===== src/rtl/qr_pkg.sv =====
// Shared types and constants for the QR systolic datapath: mode encodings,
// feeder FSM states and the (x, y, mode) operand pair carried to a PE.
package qr_pkg;

    localparam int DATA_W = 12;

    localparam logic M_VECTORING = 1'b1;
    localparam logic M_ROTATION  = 1'b0;

    typedef enum logic {
        IDLE = 1'b0,
        WAIT = 1'b1
    } feeder_state_e;

    typedef struct packed {
        logic [DATA_W-1:0] real_x;
        logic [DATA_W-1:0] imag_x;
        logic [DATA_W-1:0] real_y;
        logic [DATA_W-1:0] imag_y;
        logic              mode;
    } pair_t;

endpackage


===== src/rtl/pe_feeder_fifo.sv =====
// Synchronous pair FIFO with show-ahead read data, full/empty flags and
// occupancy count. A write while full is taken only if a pop happens alongside.
module pe_feeder_fifo #(
    parameter int WIDTH = 49,
    parameter int DEPTH = 8
) (
    input  logic                     i_clk,
    input  logic                     i_rst,
    input  logic                     i_wr_en,
    input  logic [WIDTH-1:0]         i_wr_data,
    input  logic                     i_rd_en,
    output logic [WIDTH-1:0]         o_rd_data,
    output logic                     o_full,
    output logic                     o_empty,
    output logic [$clog2(DEPTH):0]   o_count
);
    localparam int AW = $clog2(DEPTH);

    logic [WIDTH-1:0] mem_q [DEPTH];
    logic [AW-1:0]    wr_ptr_q;
    logic [AW-1:0]    rd_ptr_q;
    logic [AW:0]      count_q;
    logic             do_wr;
    logic             do_rd;

    assign o_full    = (count_q == (AW + 1)'(DEPTH));
    assign o_empty   = (count_q == '0);
    assign o_count   = count_q;
    assign o_rd_data = mem_q[rd_ptr_q];
    assign do_rd     = i_rd_en && !o_empty;
    assign do_wr     = i_wr_en && (!o_full || do_rd);

    always_ff @(posedge i_clk) begin
        if (do_wr) begin
            mem_q[wr_ptr_q] <= i_wr_data;
        end
    end

    // DEPTH is a power of two, so the pointers wrap naturally.
    always_ff @(posedge i_clk) begin
        if (i_rst) begin
            wr_ptr_q <= '0;
            rd_ptr_q <= '0;
            count_q  <= '0;
        end else begin
            if (do_wr) wr_ptr_q <= wr_ptr_q + 1'b1;
            if (do_rd) rd_ptr_q <= rd_ptr_q + 1'b1;
            case ({do_wr, do_rd})
                2'b10:   count_q <= count_q + 1'b1;
                2'b01:   count_q <= count_q - 1'b1;
                default: count_q <= count_q;
            endcase
        end
    end

endmodule


===== src/rtl/pe_feeder.sv =====
// Pairs input beats into (x, y) operands, queues them and launches one PE
// operation at a time. Optional watchdog enabled by PE_FEEDER_TIMEOUT_EN.
module pe_feeder #(
    parameter int DATA_W     = qr_pkg::DATA_W,
    parameter int N_COL      = 4,
    parameter int FIFO_DEPTH = 8,
    parameter int TIMEOUT    = 64
) (
    input  logic              i_clk,
    input  logic              i_rst,
    input  logic              i_valid,
    input  logic [DATA_W-1:0] i_real,
    input  logic [DATA_W-1:0] i_imag,
    output logic              o_ready,
    output logic              o_trig,
    output logic [DATA_W-1:0] o_real_x,
    output logic [DATA_W-1:0] o_imag_x,
    output logic [DATA_W-1:0] o_real_y,
    output logic [DATA_W-1:0] o_imag_y,
    output logic              o_mode_x,
    output logic              o_mode_y,
    input  logic              i_finish,
    output logic              o_row_done,
    output logic              o_busy,
    output logic              o_err
);
    import qr_pkg::*;

    localparam int COL_W  = (N_COL > 1) ? $clog2(N_COL) : 1;
    localparam int PAIR_W = 4 * DATA_W + 1;
    localparam logic [COL_W-1:0] LAST_COL = COL_W'(N_COL - 1);

    feeder_state_e state_q, state_d;
    logic              half_q;
    logic [DATA_W-1:0] x_real_q, x_imag_q;
    logic [COL_W-1:0]  wr_col_q, launch_col_q;
    logic              trig_q, row_done_q, row_done_d, inflight_last_q;
    logic [DATA_W-1:0] real_x_q, imag_x_q, real_y_q, imag_y_q;
    logic              mode_q;
    logic              accept, launch, finish_ok, timeout_hit;
    logic              fifo_full, fifo_empty;
    logic [PAIR_W-1:0] fifo_wdata, fifo_rdata;
    logic [$clog2(FIFO_DEPTH):0] fifo_count;

    assign accept     = i_valid && !fifo_full;
    assign finish_ok  = i_finish && !trig_q;
    assign fifo_wdata = {x_real_q, x_imag_q, i_real, i_imag,
                         (wr_col_q == '0) ? M_VECTORING : M_ROTATION};

    pe_feeder_fifo #(
        .WIDTH (PAIR_W),
        .DEPTH (FIFO_DEPTH)
    ) u_fifo (
        .i_clk     (i_clk),
        .i_rst     (i_rst),
        .i_wr_en   (accept && half_q),
        .i_wr_data (fifo_wdata),
        .i_rd_en   (launch),
        .o_rd_data (fifo_rdata),
        .o_full    (fifo_full),
        .o_empty   (fifo_empty),
        .o_count   (fifo_count)
    );

    // First beat of a pair is held as x; the second completes the FIFO entry.
    always_ff @(posedge i_clk) begin
        if (i_rst) begin
            half_q   <= 1'b0;
            x_real_q <= '0;
            x_imag_q <= '0;
            wr_col_q <= '0;
        end else if (accept) begin
            half_q <= !half_q;
            if (!half_q) begin
                x_real_q <= i_real;
                x_imag_q <= i_imag;
            end else begin
                wr_col_q <= (wr_col_q == LAST_COL) ? '0 : wr_col_q + 1'b1;
            end
        end
    end

    always_comb begin
        state_d    = state_q;
        launch     = 1'b0;
        row_done_d = 1'b0;
        case (state_q)
            IDLE: begin
                if (!fifo_empty) begin
                    launch  = 1'b1;
                    state_d = WAIT;
                end
            end
            WAIT: begin
                if (finish_ok) begin
                    row_done_d = inflight_last_q;
                    if (!fifo_empty) launch  = 1'b1;
                    else             state_d = IDLE;
                end else if (timeout_hit) begin
                    state_d = IDLE;
                end
            end
            default: state_d = IDLE;
        endcase
    end

    // Launch order equals write order, so a separate column count tracks row ends.
    always_ff @(posedge i_clk) begin
        if (i_rst) begin
            state_q         <= IDLE;
            trig_q          <= 1'b0;
            row_done_q      <= 1'b0;
            real_x_q        <= '0;
            imag_x_q        <= '0;
            real_y_q        <= '0;
            imag_y_q        <= '0;
            mode_q          <= 1'b0;
            inflight_last_q <= 1'b0;
            launch_col_q    <= '0;
        end else begin
            state_q    <= state_d;
            trig_q     <= launch;
            row_done_q <= row_done_d;
            if (launch) begin
                {real_x_q, imag_x_q, real_y_q, imag_y_q, mode_q} <= fifo_rdata;
                inflight_last_q <= (launch_col_q == LAST_COL);
                launch_col_q    <= (launch_col_q == LAST_COL) ? '0 : launch_col_q + 1'b1;
            end
        end
    end

`ifdef PE_FEEDER_TIMEOUT_EN
    localparam int WD_W = $clog2(TIMEOUT + 1);
    logic [WD_W-1:0] wdog_q;
    logic            err_q;

    assign timeout_hit = (state_q == WAIT) && (wdog_q == WD_W'(TIMEOUT - 1));
    assign o_err       = err_q;

    always_ff @(posedge i_clk) begin
        if (i_rst) begin
            wdog_q <= '0;
            err_q  <= 1'b0;
        end else begin
            err_q <= timeout_hit && !finish_ok;
            if (launch)                wdog_q <= '0;
            else if (state_q == WAIT)  wdog_q <= wdog_q + 1'b1;
        end
    end
`else
    assign timeout_hit = 1'b0;
    assign o_err       = 1'b0;
`endif

    assign o_ready    = !fifo_full;
    assign o_trig     = trig_q;
    assign o_real_x   = real_x_q;
    assign o_imag_x   = imag_x_q;
    assign o_real_y   = real_y_q;
    assign o_imag_y   = imag_y_q;
    assign o_mode_x   = mode_q;
    assign o_mode_y   = mode_q;
    assign o_row_done = row_done_q;
    assign o_busy     = (state_q != IDLE) || (fifo_count != '0) || half_q;

endmodule


===== config.mk =====
export PLATFORM = ihp-sg13g2
export DESIGN_NAME = pe_feeder
export DESIGN_NICKNAME = d
export VERILOG_FILES = /design/src/rtl/qr_pkg.sv /design/src/rtl/pe_feeder_fifo.sv /design/src/rtl/pe_feeder.sv
export SDC_FILE = /design/constraint.sdc
export NUM_CORES = 1
export LEC_CHECK = 0
export BUFFER_PORTS_ARGS = -buffer_cell sg13g2_buf_2
export CELL_PAD_IN_SITES_DETAIL_PLACEMENT = 0
export CELL_PAD_IN_SITES_GLOBAL_PLACEMENT = 1
export CORE_MARGIN = 20
export CORE_UTILIZATION = 35
export CTS_CLUSTER_SIZE = 6
export DETAILED_ROUTE_END_ITERATION = 7
export PLACE_DENSITY_LB_ADDON = 0.1
export SLEW_MARGIN = 20
export SYNTH_ARGS = -nofsm -noshare
export SYNTH_HDL_FRONTEND = slang
export SYNTH_SLANG_ARGS = --single-unit

===== constraint.sdc =====
create_clock -name i_clk -period 2.86 [get_ports i_clk]
set_input_delay 0 -clock i_clk [delete_from_list [all_inputs] [get_ports i_clk]]
set_output_delay 0 -clock i_clk [all_outputs]
set_load 0.005 [all_outputs]

Word level (Yosys, flattened, before mapping)
Memory sizes are Yosys's and may differ from the RTL's. A register that Yosys moved wholly into a read port is not among the register bits.
Cells that the tools add are included.
{"block": "classes", "n_reduce_logical": 19, "addsub": 6, "n_eq_ne": 5, "bitwise_logic": 3, "mux": 11}
{"op": "4-bit case mux with 2 select lines", "count": 1}
{"op": "3-bit by 1-bit adder with 3-bit output, second input constant", "count": 2}
{"op": "2-bit equality test, second input constant", "count": 3}
{"op": "1-bit two-way mux", "count": 6}
{"op": "1-bit logical AND", "count": 5}
{"op": "2-bit by 1-bit adder with 2-bit output, second input constant", "count": 2}
{"op": "4-bit by 1-bit adder with 4-bit output, second input constant", "count": 1}
{"op": "4-bit equality test, second input constant", "count": 1}
{"op": "1-bit zero test", "count": 4}
{"op": "4-bit zero test", "count": 1}
{"op": "2-bit two-way mux", "count": 2}
{"op": "1-bit case mux with 2 select lines", "count": 2}
{"op": "2-bit AND reduction", "count": 2}
{"op": "4-bit nonzero test", "count": 1}
{"op": "4-bit by 1-bit subtractor with 4-bit output, second input constant", "count": 1}
{"op": "1-bit logical OR", "count": 3}
{"op": "1-bit inverter", "count": 3}
{"op": "3-bit OR reduction", "count": 1}
{"op": "2-bit by 1-bit equality test with 1-bit output, second input constant", "count": 1}
{"op": "2-bit zero test", "count": 1}
{"op": "2-bit nonzero test", "count": 1}
{"block": "word_totals", "mem_count": 1, "reg_bits": 43, "out_inout_bits": 55, "input_bits": 28, "mem_bits_rw": 392}
{"memory": "u_fifo.mem_q", "words": 8, "width": 49, "rd": 1, "rd_ports_with_merged_regs": 1, "write_ports": 1, "line": "pe_feeder_fifo.sv:19", "rtl": "logic [WIDTH-1:0] mem_q [DEPTH];"}

Depth between registers and ports, before layout
Gate-level depths: netlist of the first run.
{"block": "depth", "ltp_word": 9, "ltp_mapped": 10}

Hierarchy
Synthesis of the first run repeated with hierarchy kept, for this count alone.
{"block": "hier_totals", "cells_unflattened": 1523, "area_unflattened_um2": 41776.6}
{"module": "pe_feeder_fifo", "instances": 1, "cells_per_inst": 1149, "area_each_um2": 34348.4, "seq_area_each_um2": 19840.5}
{"module": "pe_feeder", "instances": 1, "cells_per_inst": 374, "area_each_um2": 7428.2, "seq_area_each_um2": 4017.1}

Least setup slack after synthesis of the first run
OpenSTA, ideal clock, no wires.
{"block": "synth_path", "path_kind": "register to register", "startpoint": "reg u_fifo.count_q[0], in the netlist u_fifo.o_count[0]", "endpoint": "mem u_fifo.mem_q[2][38]", "stages_incl_launch_ff": 11, "period_less_slack_ps": 1243, "setup_slack_ps": 1617, "path_buffers": 6, "arrival_time_ps": 1121, "path_cell_list": "dfrbpq_1 > buf_8 > or2_1 > buf_4 > o21ai_1 > buf_4 > nor4_2 > buf_4 > buf_8 > buf_8 > mux2_1"}
{"block": "synth_via", "elab_chain_cells": 9, "word_cells_on_any_way": 14}
{"item": "start: declaration", "line": "pe_feeder_fifo.sv:22", "rtl": "logic [AW:0] count_q;"}
{"item": "start signal: assignment", "line": "pe_feeder_fifo.sv:49", "rtl": "2'b10: count_q <= count_q + 1'b1;"}
{"item": "start signal: assignment", "line": "pe_feeder_fifo.sv:50", "rtl": "2'b01: count_q <= count_q - 1'b1;"}
{"item": "start signal: assignment", "line": "pe_feeder_fifo.sv:51", "rtl": "default: count_q <= count_q;"}
{"item": "4-bit zero test", "line": "pe_feeder_fifo.sv:27", "rtl": "assign o_empty = (count_q == '0);"}
{"item": "1-bit two-way mux", "line": "pe_feeder.sv:89, pe_feeder.sv:97"}
{"item": "1-bit two-way mux", "line": "pe_feeder.sv:95", "rtl": "if (finish_ok) begin"}
{"item": "1-bit case mux with 2 select lines", "line": "pe_feeder.sv:87", "rtl": "case (state_q)"}
{"item": "1-bit logical AND", "line": "pe_feeder_fifo.sv:30", "rtl": "assign do_rd = i_rd_en && !o_empty;"}
{"item": "1-bit logical OR", "line": "pe_feeder_fifo.sv:31", "rtl": "assign do_wr = i_wr_en && (!o_full || do_rd);"}
{"item": "1-bit logical AND *", "line": "pe_feeder_fifo.sv:31"}
{"item": "1-bit two-way mux *", "line": "pe_feeder_fifo.sv:34", "rtl": "if (do_wr) begin"}
{"item": "1-bit two-way mux (implied by the code) *", "line": "pe_feeder_fifo.sv:35", "rtl": "mem_q[wr_ptr_q] <= i_wr_data;"}
{"item": "end: declaration", "line": "pe_feeder_fifo.sv:19"}
Mark *: on every way between the ends. The rest lies on a longest branch, timed or not.

Worst setup path in the final report of the first run
{"block": "layout_path", "startpoint": "reg u_fifo.count_q[0], in the netlist u_fifo.o_count[0]", "endpoint": "mem u_fifo.mem_q[4][43]"}
Same word-level chain as after synthesis.

==> metrics.txt, run 1 <==
CP Max Fanout 8; Clock Tree Buf Depth 3; worst vdd ir 10.8 mV; clock share of power 36.9%; Slew Limit Fails 0; Worst Hold Class in -> reg; Clock Latency Late Sink around 0.35 ns; DR WL/cell 33.6 um; MaxCap Viol Count 0; CP arrival 2.24 ns; hold buffer count at cts 27; Worst Path Buf+Inv 2; row count between 80 and 90; Int Power 0.0180 W; CTS tree built; Die Wd 379 um; Seq/Total Area, Yosys 59.0%; largest net degree at the start of global routing 17; final WL 76100 um; outcome finished, violations left; CP max-delay cell nor4_2; via total after detailed routing around 13000; DP HPWL 56000 um; failing checks fanout limit; mapped cell area roughly 40000 um^2; leak pwr ~4300 nW; CP Launch Type flip-flop; FF/Latch Area around 24000 um^2; Resize count post-CTS 0; Final Hold Viols 0; Setup TNS 0 ns; Metal4 GRT Util less than 1%; H-tree depth 4; initial antenna violation count 0; layout cell share with drive strength beyond 1 10.2%; Seq pwr share 47.8%; final net count 2278; Fmax achieved slightly below 500 MHz; Critical Path RT 3.08 ns; CP delay by family, top simple AND/OR/NAND/NOR gates; # clock sinks 484; 1st-pass router iterations 4; Worst-path clk slew 0.02 ns; CP Capture Type flip-flop; PortBufs 81; max-fanout violation count 2; crit path cell chain or2_1 > o21ai_1 > nor4_2 > buf_4 > buf_2 > mux2_1; fin crit share a little over two thirds; total CTS buffers 98; remaining global-route overflow 0; Design Power roughly 0.022 W; pwr/cell area around 450 nW/um^2; Core ar. 113000 um^2; first-pass GRT wire length 114000 um; Taps Inserted 0; vias in the first global route 14700; total track usage 7.00%; postcts setup bufs 0; unrepaired setup endpoints after global routing false; multi-input logic area 14300 um^2; DRC 0; die area 144000 um^2; Final min period about 2 ns; Sw Ratio 18.4%; Max stage delay on crit path 0.50 ns; commonest non-fill, non-tap cells in the layout dfrbpq_1 (484), tiehi (484), mux2_1 (394); share of total power in combinational logic 15.2%; Layout Skew 0.00672 ns; Initial Util 35.7%; GRT Metal2 Usage 16.6%; critical path class reg -> reg; relative slew slack 75.0%; Avg Cell Area, Syn around 26 um^2; post-route ant nets 0; Metal3 Use GR 11.8%; Area Growth Syn to Fin 23.4%; Worst-Margin Slew 0.626 ns; Synth Instances 1522; GP Congestion 0.469; final setup fails 0; Seq cells post-synth 484; fillers 6356; Synth Warn # 1; NetSw 0.00406 W; global-route layer with the greatest usage Metal2; Iter 0 DRT Violations around 480; Vias/cell 5.76; post-synth cell types 34; Die Y 379 um; CTS Root Buffer Type buf_16; io pins 83; ys flop type dfrbpq_1
-- worst reg2reg max path, delay by kind of cell (launching register included) --
| kind | cells | stage delay [ns] |
|---|---|---|
| buffers and inverters | 2 | 0.49 |
| flip-flops | 1 | 0.25 |
| AND/OR/NAND/NOR | 2 | 0.67 |
| AO/OA/AOI/OAI | 1 | 0.28 |
| multiplexers | 1 | 0.20 |
-- cell families after synthesis --
family          count (synthesis)  synth area share [%]
other cells                     2                0.0361
mux                           492                  27.1
flops                         484                  59.0
buf+inv                       191                  5.37
xor+xnor                        8                 0.289
simple gates                  126                  3.20
compound gates                219                  5.03
-- sequential cells by signal (all words and copies together) (netlist names) --
register,flops
half_q,1
inflight_last_q,1
launch_col_q,2
o_imag_x,12
o_imag_y,12
o_mode_x,1
o_real_x,12
o_real_y,12
o_row_done,1
o_trig,1
state_q,1
u_fifo.mem_q,392
u_fifo.o_count,4
u_fifo.rd_ptr_q,3
u_fifo.wr_ptr_q,3
wr_col_q,2
x_imag_q,12
x_real_q,12
-- layer usage --
| layer | wire length (um) | part of all wire [%] |
|---|---|---|
| Metal2 | 40400 | 53 |
| Metal4 | 544 | 0.71 |
| Metal3 | 35100 | 46 |
| Metal5 | 0 | 0 |
-- final cells by class --
type / instances / area share, %
sequential: 484 / 47.8
multi-input combinational: 845 / 28.9
clock buffer: 113 / 10.3
tie: 485 / 7.10
timing repair buffer: 328 / 5.78
inverter: 8 / 0.0878
clock inverter: 1 / 0.0146
antenna: 1 / 0.0110
-- synthesized netlist by cell type (all sizes together), types with 2 or more instances --
| cell | instances | area [um^2] |
|---|---|---|
| a21oi | 84 | 767 |
| dfrbpq | 484 | 23700 |
| buf | 183 | 2110 |
| a21o | 4 | 50.8 |
| nor2 | 15 | 112 |
| mux4 | 98 | 3730 |
| mux2 | 394 | 7150 |
| nor2b | 2 | 21.8 |
| nand4 | 5 | 54.4 |
| o21ai | 128 | 1160 |
| inv | 8 | 43.5 |
| nand2 | 7 | 50.8 |
| xnor2 | 8 | 116 |
| nand3b | 26 | 330 |
| nand3 | 6 | 54.4 |
| nand2b | 52 | 472 |
| a221oi | 3 | 43.5 |
| nor4 | 7 | 120 |
-- power by group through the flow --
stage	logic [W]	registers, W	clock network [W]
5_1_grt	0.00365	0.0106	0.00852
2_1_floorplan	0.00263	0.0105	0
6_report	0.00336	0.0106	0.00815
3_5_place_dp	0.00340	0.0106	0
3_3_place_gp	0.00341	0.0106	0
4_1_cts	0.00344	0.0106	0.00824
-- worst paths after layout --
| kind | from | end | slack (ns) | cells past startpoint |
|---|---|---|---|---|
| max | u_fifo.o_count[0] | u_fifo.mem_q[4][43] | 0.84 | 6 |
| min | i_real[5] | u_fifo.mem_q[0][18] | 0.22 | 3 |
| max reg2reg | u_fifo.o_count[0] | u_fifo.mem_q[4][43] | 0.84 | 6 |
| min reg2reg | inflight_last_q | o_row_done | 0.28 | 2 |
-- through the flow --
step	setup slack [ns]	hold WS, ns	std cells	util (%)	cell area [um^2]
floorplan	1.62	0.155	2005	-	43700
global placement	0.848	0.200	2123	39.1	44000
detailed placement	0.801	0.207	2123	39.1	44000
CTS	0.785	0.165	2264	44.0	49600
global route	0.624	0.152	2264	44.0	49600
finish	0.839	0.220	2265	44.1	49600
Note: power is estimated with default switching activity, not from simulation.
==> run 2, diff against run 1 <==
Clock period 2.86 ns to 1.8 ns, I/O delays scaled along.
==> run 2 against run 1 <==
Against the previous run: the run still ends with fanout limit unresolved; largest power group unchanged; combinational power increased by 66%; utilization increased by 0.57 points; design area increased by 1.3%; worst hold slack about the same; clock power increased by 58%; clock skew increased by 0.0017 ns.
==> metrics.txt, run 2 (synthesis results as in run 1) <==
outcome finished, violations left (unchanged); failing checks fanout limit (unchanged); vias in the first global route 14600 (was 14700); Worst-path clk slew 0.02 ns (about the same); leak pwr 4260 nW (was 4290 nW); fin util 44.6% (was 44.1%); max-fanout violation count 1 (was 2); most used cell, CP buf_1; CP Capture Type flip-flop (unchanged); Final WS setup 0.152 ns (was 0.839 ns); MaxCap Viol Count 0 (unchanged); critical path class reg -> reg (unchanged); largest net degree at the start of global routing 17 (unchanged); Clock Tree Buf Depth 3 (unchanged); CTS tree built (unchanged); Sw Ratio 18.3% (was 18.4%); # clock sinks 484 (unchanged); DP HPWL 55400 um (was 56000 um); 1st-pass router iterations 4 (unchanged); Iter 0 DRT Violations 415 (was 475); Slew Limit Fails 0 (unchanged); crit path cell chain buf_1 > nand2b_1 > o21ai_1 > buf_8 > nor4_2 > buf_4 > buf_1 > mux2_1 (was or2_1 > o21ai_1 > nor4_2 > buf_4 > buf_2 > mux2_1); Seq pwr share 47.5% (was 47.8%); clock share of power 36.7% (was 36.9%); final setup fails 0 (unchanged); final net count 2310 (was 2278); Vias/cell 5.64 (was 5.76); commonest non-fill, non-tap cells in the layout dfrbpq_1 (484), tiehi (484), mux2_1 (394) (unchanged); total track usage 6.95% (was 7.00%); worst vdd ir 9.18 mV (was 10.8 mV); DR WL Metal3 34600 um (was 35100 um); relative slew slack 83.6% (was 75.0%); fin crit share 91.5% (was 70.7%); via total after detailed routing 13000 (was 13100); max reg flops 392 (unchanged); DRC 0 (unchanged); Taps Inserted 0 (unchanged); CP Max Fanout 7 (was 8); CP arrival 1.86 ns (was 2.24 ns); Die Wd 379 um (unchanged); Initial Util 35.7% (unchanged); CP max-delay cell nor4_2 (unchanged); CP Launch Type flip-flop (unchanged); NetSw 0.00647 W (was 0.00406 W); pre-CTS WS -0.0483 ns (was 0.801 ns); Max stage delay on crit path 0.24 ns (was 0.50 ns); CP endpoint u_fifo.mem_q[0][26] (was u_fifo.mem_q[4][43]); largest register by flop count u_fifo.mem_q (unchanged); Clock Latency Late Sink 0.34 ns (was 0.35 ns); Area Growth Syn to Fin 25.0% (was 23.4%); Final min period 1.65 ns (was 2.02 ns); post-route ant nets 0 (unchanged); die area 144000 um^2 (unchanged); Worst-Margin Slew 0.411 ns (was 0.626 ns); total CTS buffers 98 (unchanged); r2r startpoint u_fifo.o_count[2] (was u_fifo.o_count[0]); PortBufs 81 (unchanged); Worst Hold Class in -> reg (unchanged); r2r setup slk 0.15 ns (was 0.84 ns); CTS Root Buffer Type buf_16 (unchanged); Die Y 379 um (unchanged); Fmax achieved 607 MHz (was 495 MHz); DR WL/cell 32.8 um (was 33.6 um); Final Hold Viols 0 (unchanged); Setup TNS 0 ns (unchanged); remaining global-route overflow 0 (unchanged); worst r2r path cells 8 (was 6); routed wl Metal4 368 um (was 544 um); layout cell share with drive strength beyond 1 12.6% (was 10.2%); H-tree depth 4 (unchanged); Int Power 0.0288 W (was 0.0180 W); first-pass GRT wire length 113000 um (was 114000 um); Final Hold Slack 0.219 ns (was 0.220 ns); GP Congestion 0.471 (was 0.469); final WL 75400 um (was 76100 um); Design Power 0.0353 W (was 0.0221 W); Critical Path RT 2.02 ns (was 3.08 ns); Core ar. 113000 um^2 (unchanged); wire length on Metal2 40400 um (about the same); unrepaired setup endpoints after global routing false (unchanged); r2r endpoint u_fifo.mem_q[0][26] (was u_fifo.mem_q[4][43]); initial antenna violation count 1 (was 0); share of total power in combinational logic 15.8% (was 15.2%); pwr/cell area 702 nW/um^2 (was 445 nW/um^2); row count 88 (unchanged); io pins 83 (unchanged); crit path launch u_fifo.o_count[2] (was u_fifo.o_count[0]); Layout Skew 0.00838 ns (was 0.00672 ns); uppermost layer routed Metal4 (unchanged)
run 2: cell count changes in the layout (fill, tap and decap cells not counted):
| cell | before | now |
|---|---|---|
| buf_4 | 5 | 16 |
| buf_1 | 191 | 165 |
| buf_2 | 104 | 134 |
| buf_8 | 1 | 18 |
run 2: how the worst min path moves through the flow:
stage	startpoint	end	slack [ns]	depth (start not counted)
after floorplan	o_row_done	o_row_done	0.16	0
after global placement	i_real[3]	u_fifo.mem_q[0][16]	0.20	2
after detailed placement	i_real[10]	u_fifo.mem_q[0][23]	0.20	2
after CTS	i_real[10]	u_fifo.mem_q[0][23]	0.15	3
after global routing	i_real[10]	u_fifo.mem_q[0][23]	0.16	3
final	i_real[10]	u_fifo.mem_q[0][23]	0.22	3
run 2: critical path: cells and delay by family, from the launching register on:
kind                   cells  cell delay [ns]
AO/OA/AOI/OAI              1             0.10
buffers and inverters      4             0.69
flip-flops                 1             0.18
multiplexers               1             0.21
AND/OR/NAND/NOR            2             0.36
run 2: layout make-up:
cell class | instances | area [um^2]
Timing Repair Buffer | 360 | 3510
Multi-Input combinational cell | 845 | 14300
Clock inverter | 1 | 7.26
Antenna cell | 1 | 5.44
Clock buffer | 113 | 5130
Inverter | 8 | 43.5
Sequential cell | 484 | 23700
Tie cell | 485 | 3520
Fill cell | 6334 | 62300
run 2: power groups by stage:
stage | registers [W] | clock network, W | logic [W]
6_report | 0.0167 | 0.0129 | 0.00558
5_1_grt | 0.0169 | 0.0135 | 0.00605
4_1_cts | 0.0168 | 0.0131 | 0.00570
3_5_place_dp | 0.0169 | 0 | 0.00564
3_3_place_gp | 0.0168 | 0 | 0.00564
2_1_floorplan | 0.0167 | 0 | 0.00419
run 2: timing repair:
action                     CTS  global route
pin swaps                    2             1
setup endpoints to repair   27            42
setup buffers                3             3
resized for setup            0             1
hold endpoints to repair    95             0
hold buffers                27             0
run 2: routing by layer:
metal   vias to the layer above  GRT usage [%]
Metal5                        -              0
Metal4                        0              0
Metal3                       53           11.7
Metal2                     5838           16.6
Metal1                     7075              -
run 2: per-stage QoR:
stage | instance area, um^2 | cells
final | 50200 | 2297
after global routing | 50200 | 2296
after CTS | 50200 | 2293
after detailed placement | 44600 | 2149
after global placement | 44600 | 2148
after floorplan | 43700 | 2005
==> run 3, diff against run 2 <==
Settings changed: RECOVER_POWER set to 25.
==> run 3 against run 2 <==
Against the previous run: the flow still finishes with violations (fanout limit); clock-buffer cell count did not move; setup slack better by 0.022 ns; clock power barely moved; sequential power about the same; register-to-register slack gained 0.02 ns; flip-flop and latch count unchanged; non-clock buffer count is the same; combinational power down 2%; largest cell class unchanged.
==> metrics.txt, run 3 (synthesis results as in run 1) <==
Worst-Margin Slew 0.428 ns (was 0.411 ns); CTS Root Buffer Type buf_16 (unchanged); Die Y 379 um (unchanged); die area 144000 um^2 (unchanged); placed cell areas 44600 um^2 (unchanged); final WL 75300 um (was 75400 um); r2r startpoint u_fifo.o_count[2] (unchanged); layout cell share with drive strength beyond 1 9.89% (was 12.6%); PortBufs 81 (unchanged); vias in the first global route 14600 (unchanged); worst r2r path cells 8 (unchanged); MaxCap Viol Count 0 (unchanged); Clock Tree Buf Depth 3 (unchanged); remaining global-route overflow 0 (unchanged); Die Wd 379 um (unchanged); failing checks fanout limit (unchanged); row count 88 (unchanged); Hold Path End u_fifo.mem_q[0][23] (unchanged); Vias/cell 5.67 (was 5.64); r2r endpoint u_fifo.mem_q[0][26] (unchanged); Design Power 0.0351 W (was 0.0353 W); GP Congestion 0.471 (unchanged); CP arrival 1.84 ns (was 1.86 ns); antenna cells 0 (was 1); total CTS buffers 98 (unchanged); Metal4 GRT Util 0% (unchanged); Final Hold Viols 0 (unchanged); initial antenna violation count 1 (unchanged); DRC 0 (unchanged); WHS Path Cells 3 (unchanged); Core ar. 113000 um^2 (unchanged); # clock sinks 484 (unchanged); leak pwr 4260 nW (about the same); via total after detailed routing 13000 (about the same); critical path class reg -> reg (unchanged); worst vdd ir 9.20 mV (was 9.18 mV); global-route layer with the greatest usage Metal2 (unchanged); Layout Skew 0.00746 ns (was 0.00838 ns); Iter 0 DRT Violations 401 (was 415); total track usage 6.95% (unchanged); Worst-path clk slew 0.02 ns (about the same); largest register by flop count u_fifo.mem_q (unchanged); outcome finished, violations left (unchanged); Final min period 1.63 ns (was 1.65 ns); post-route design area 50100 um^2 (was 50200 um^2); r2r setup slk 0.17 ns (was 0.15 ns); Critical Path RT 2.02 ns (about the same); Clock Latency Late Sink 0.34 ns (about the same); DR WL/cell 32.8 um (about the same); DP HPWL 55400 um (unchanged); commonest non-fill, non-tap cells in the layout dfrbpq_1 (484), tiehi (484), mux2_1 (394) (unchanged); Area Growth Syn to Fin 24.6% (was 25.0%); multi-input logic area 14300 um^2 (unchanged); first-pass GRT wire length 113000 um (unchanged); GRT Metal2 Usage 16.6% (unchanged); H-tree depth 4 (unchanged); Initial Util 35.7% (unchanged); CP Launch Type flip-flop (unchanged); fin crit share 90.3% (was 91.5%); Taps Inserted 0 (unchanged); CTS tree built (unchanged); Metal3 Use GR 11.7% (unchanged); max-fanout violation count 1 (unchanged); pwr/cell area 702 nW/um^2 (about the same); Fmax achieved 615 MHz (was 607 MHz); final net count 2310 (unchanged); final setup fails 0 (unchanged); hold path startpoint i_real[10] (unchanged); 1st-pass router iterations 4 (unchanged); FF/Latch Area 23700 um^2 (unchanged); CP Capture Type flip-flop (unchanged); CP Max Fanout 7 (unchanged); io pins 83 (unchanged); Worst Hold Class in -> reg (unchanged); unrepaired setup endpoints after global routing false (unchanged); fillers 6365 (was 6334); Slew Limit Fails 0 (unchanged); relative slew slack 82.9% (was 83.6%); max reg flops 392 (unchanged); post-route ant nets 0 (unchanged); largest net degree at the start of global routing 17 (unchanged)
## run 3: cell types whose count changed in the layout (fill, tap and decap cells not counted)
cell | previous run | this run
antennanp | 1 | 0
buf_1 | 165 | 227
buf_2 | 134 | 77
buf_4 | 16 | 13
buf_8 | 18 | 16
## run 3: final cells by class
cell class	count	share of cell area (%)
sequential	484	47.4
multi-input combinational	845	28.6
clock buffer	113	10.2
tie	485	7.03
timing repair buffer	360	6.70
inverter	8	0.0870
clock inverter	1	0.0145
## run 3: repair_timing
item,CTS,global route
setup buffers,3,3
endpoints found under the setup margin,27,42
endpoints found under the hold margin,95,0
gates resized for setup,0,1
pin swaps,2,1
hold buffers,27,0
## run 3: layer usage
| layer | wire length [um] | vias up |
|---|---|---|
| Metal5 | 0 | - |
| Metal4 | 369 | 0 |
| Metal3 | 34700 | 72 |
| Metal2 | 40200 | 5873 |
| Metal1 | - | 7073 |
## run 3: report_power, final
part	internal, W	switching, W	total [W]
combinational	0.00329	0.00217	0.00546
clock	0.00909	0.00384	0.0129
sequential	0.0163	0.000439	0.0167
total	0.0287	0.00645	0.0351
## run 3: through the flow
step | utilization [%] | hold slack, ns | instances | worst slack [ns] | setup TNS, ns
after floorplan | - | 0.155 | 2005 | 0.557 | 0
after global placement | 39.6 | 0.199 | 2148 | -0.00739 | -0.0231
after detailed placement | 39.6 | 0.198 | 2149 | -0.0483 | -0.409
after CTS | 44.6 | 0.154 | 2293 | 0.00416 | 0
after global routing | 44.5 | 0.157 | 2296 | 0.0262 | 0
final | 44.5 | 0.219 | 2296 | 0.174 | 0
## run 3: critical path, stage by stage, from the launching register on
cell,delay (ns)
dfrbpq_1,0.18
buf_1,0.14
nand2b_1,0.12
o21ai_1,0.10
buf_8,0.10
nor4_2,0.22
buf_4,0.23
buf_1,0.21
mux2_1,0.21
## run 3: worst max-delay path by stage
stage                      start                   to  depth (start not counted)
6_report       u_fifo.o_count[2]  u_fifo.mem_q[0][26]                          8
5_1_grt        u_fifo.o_count[0]  u_fifo.mem_q[0][30]                          7
4_1_cts        u_fifo.o_count[0]  u_fifo.mem_q[5][43]                          6
3_5_place_dp   u_fifo.o_count[0]  u_fifo.mem_q[4][44]                          7
3_3_place_gp   u_fifo.o_count[0]  u_fifo.mem_q[0][25]                          6
2_1_floorplan  u_fifo.o_count[0]  u_fifo.mem_q[2][38]                         10
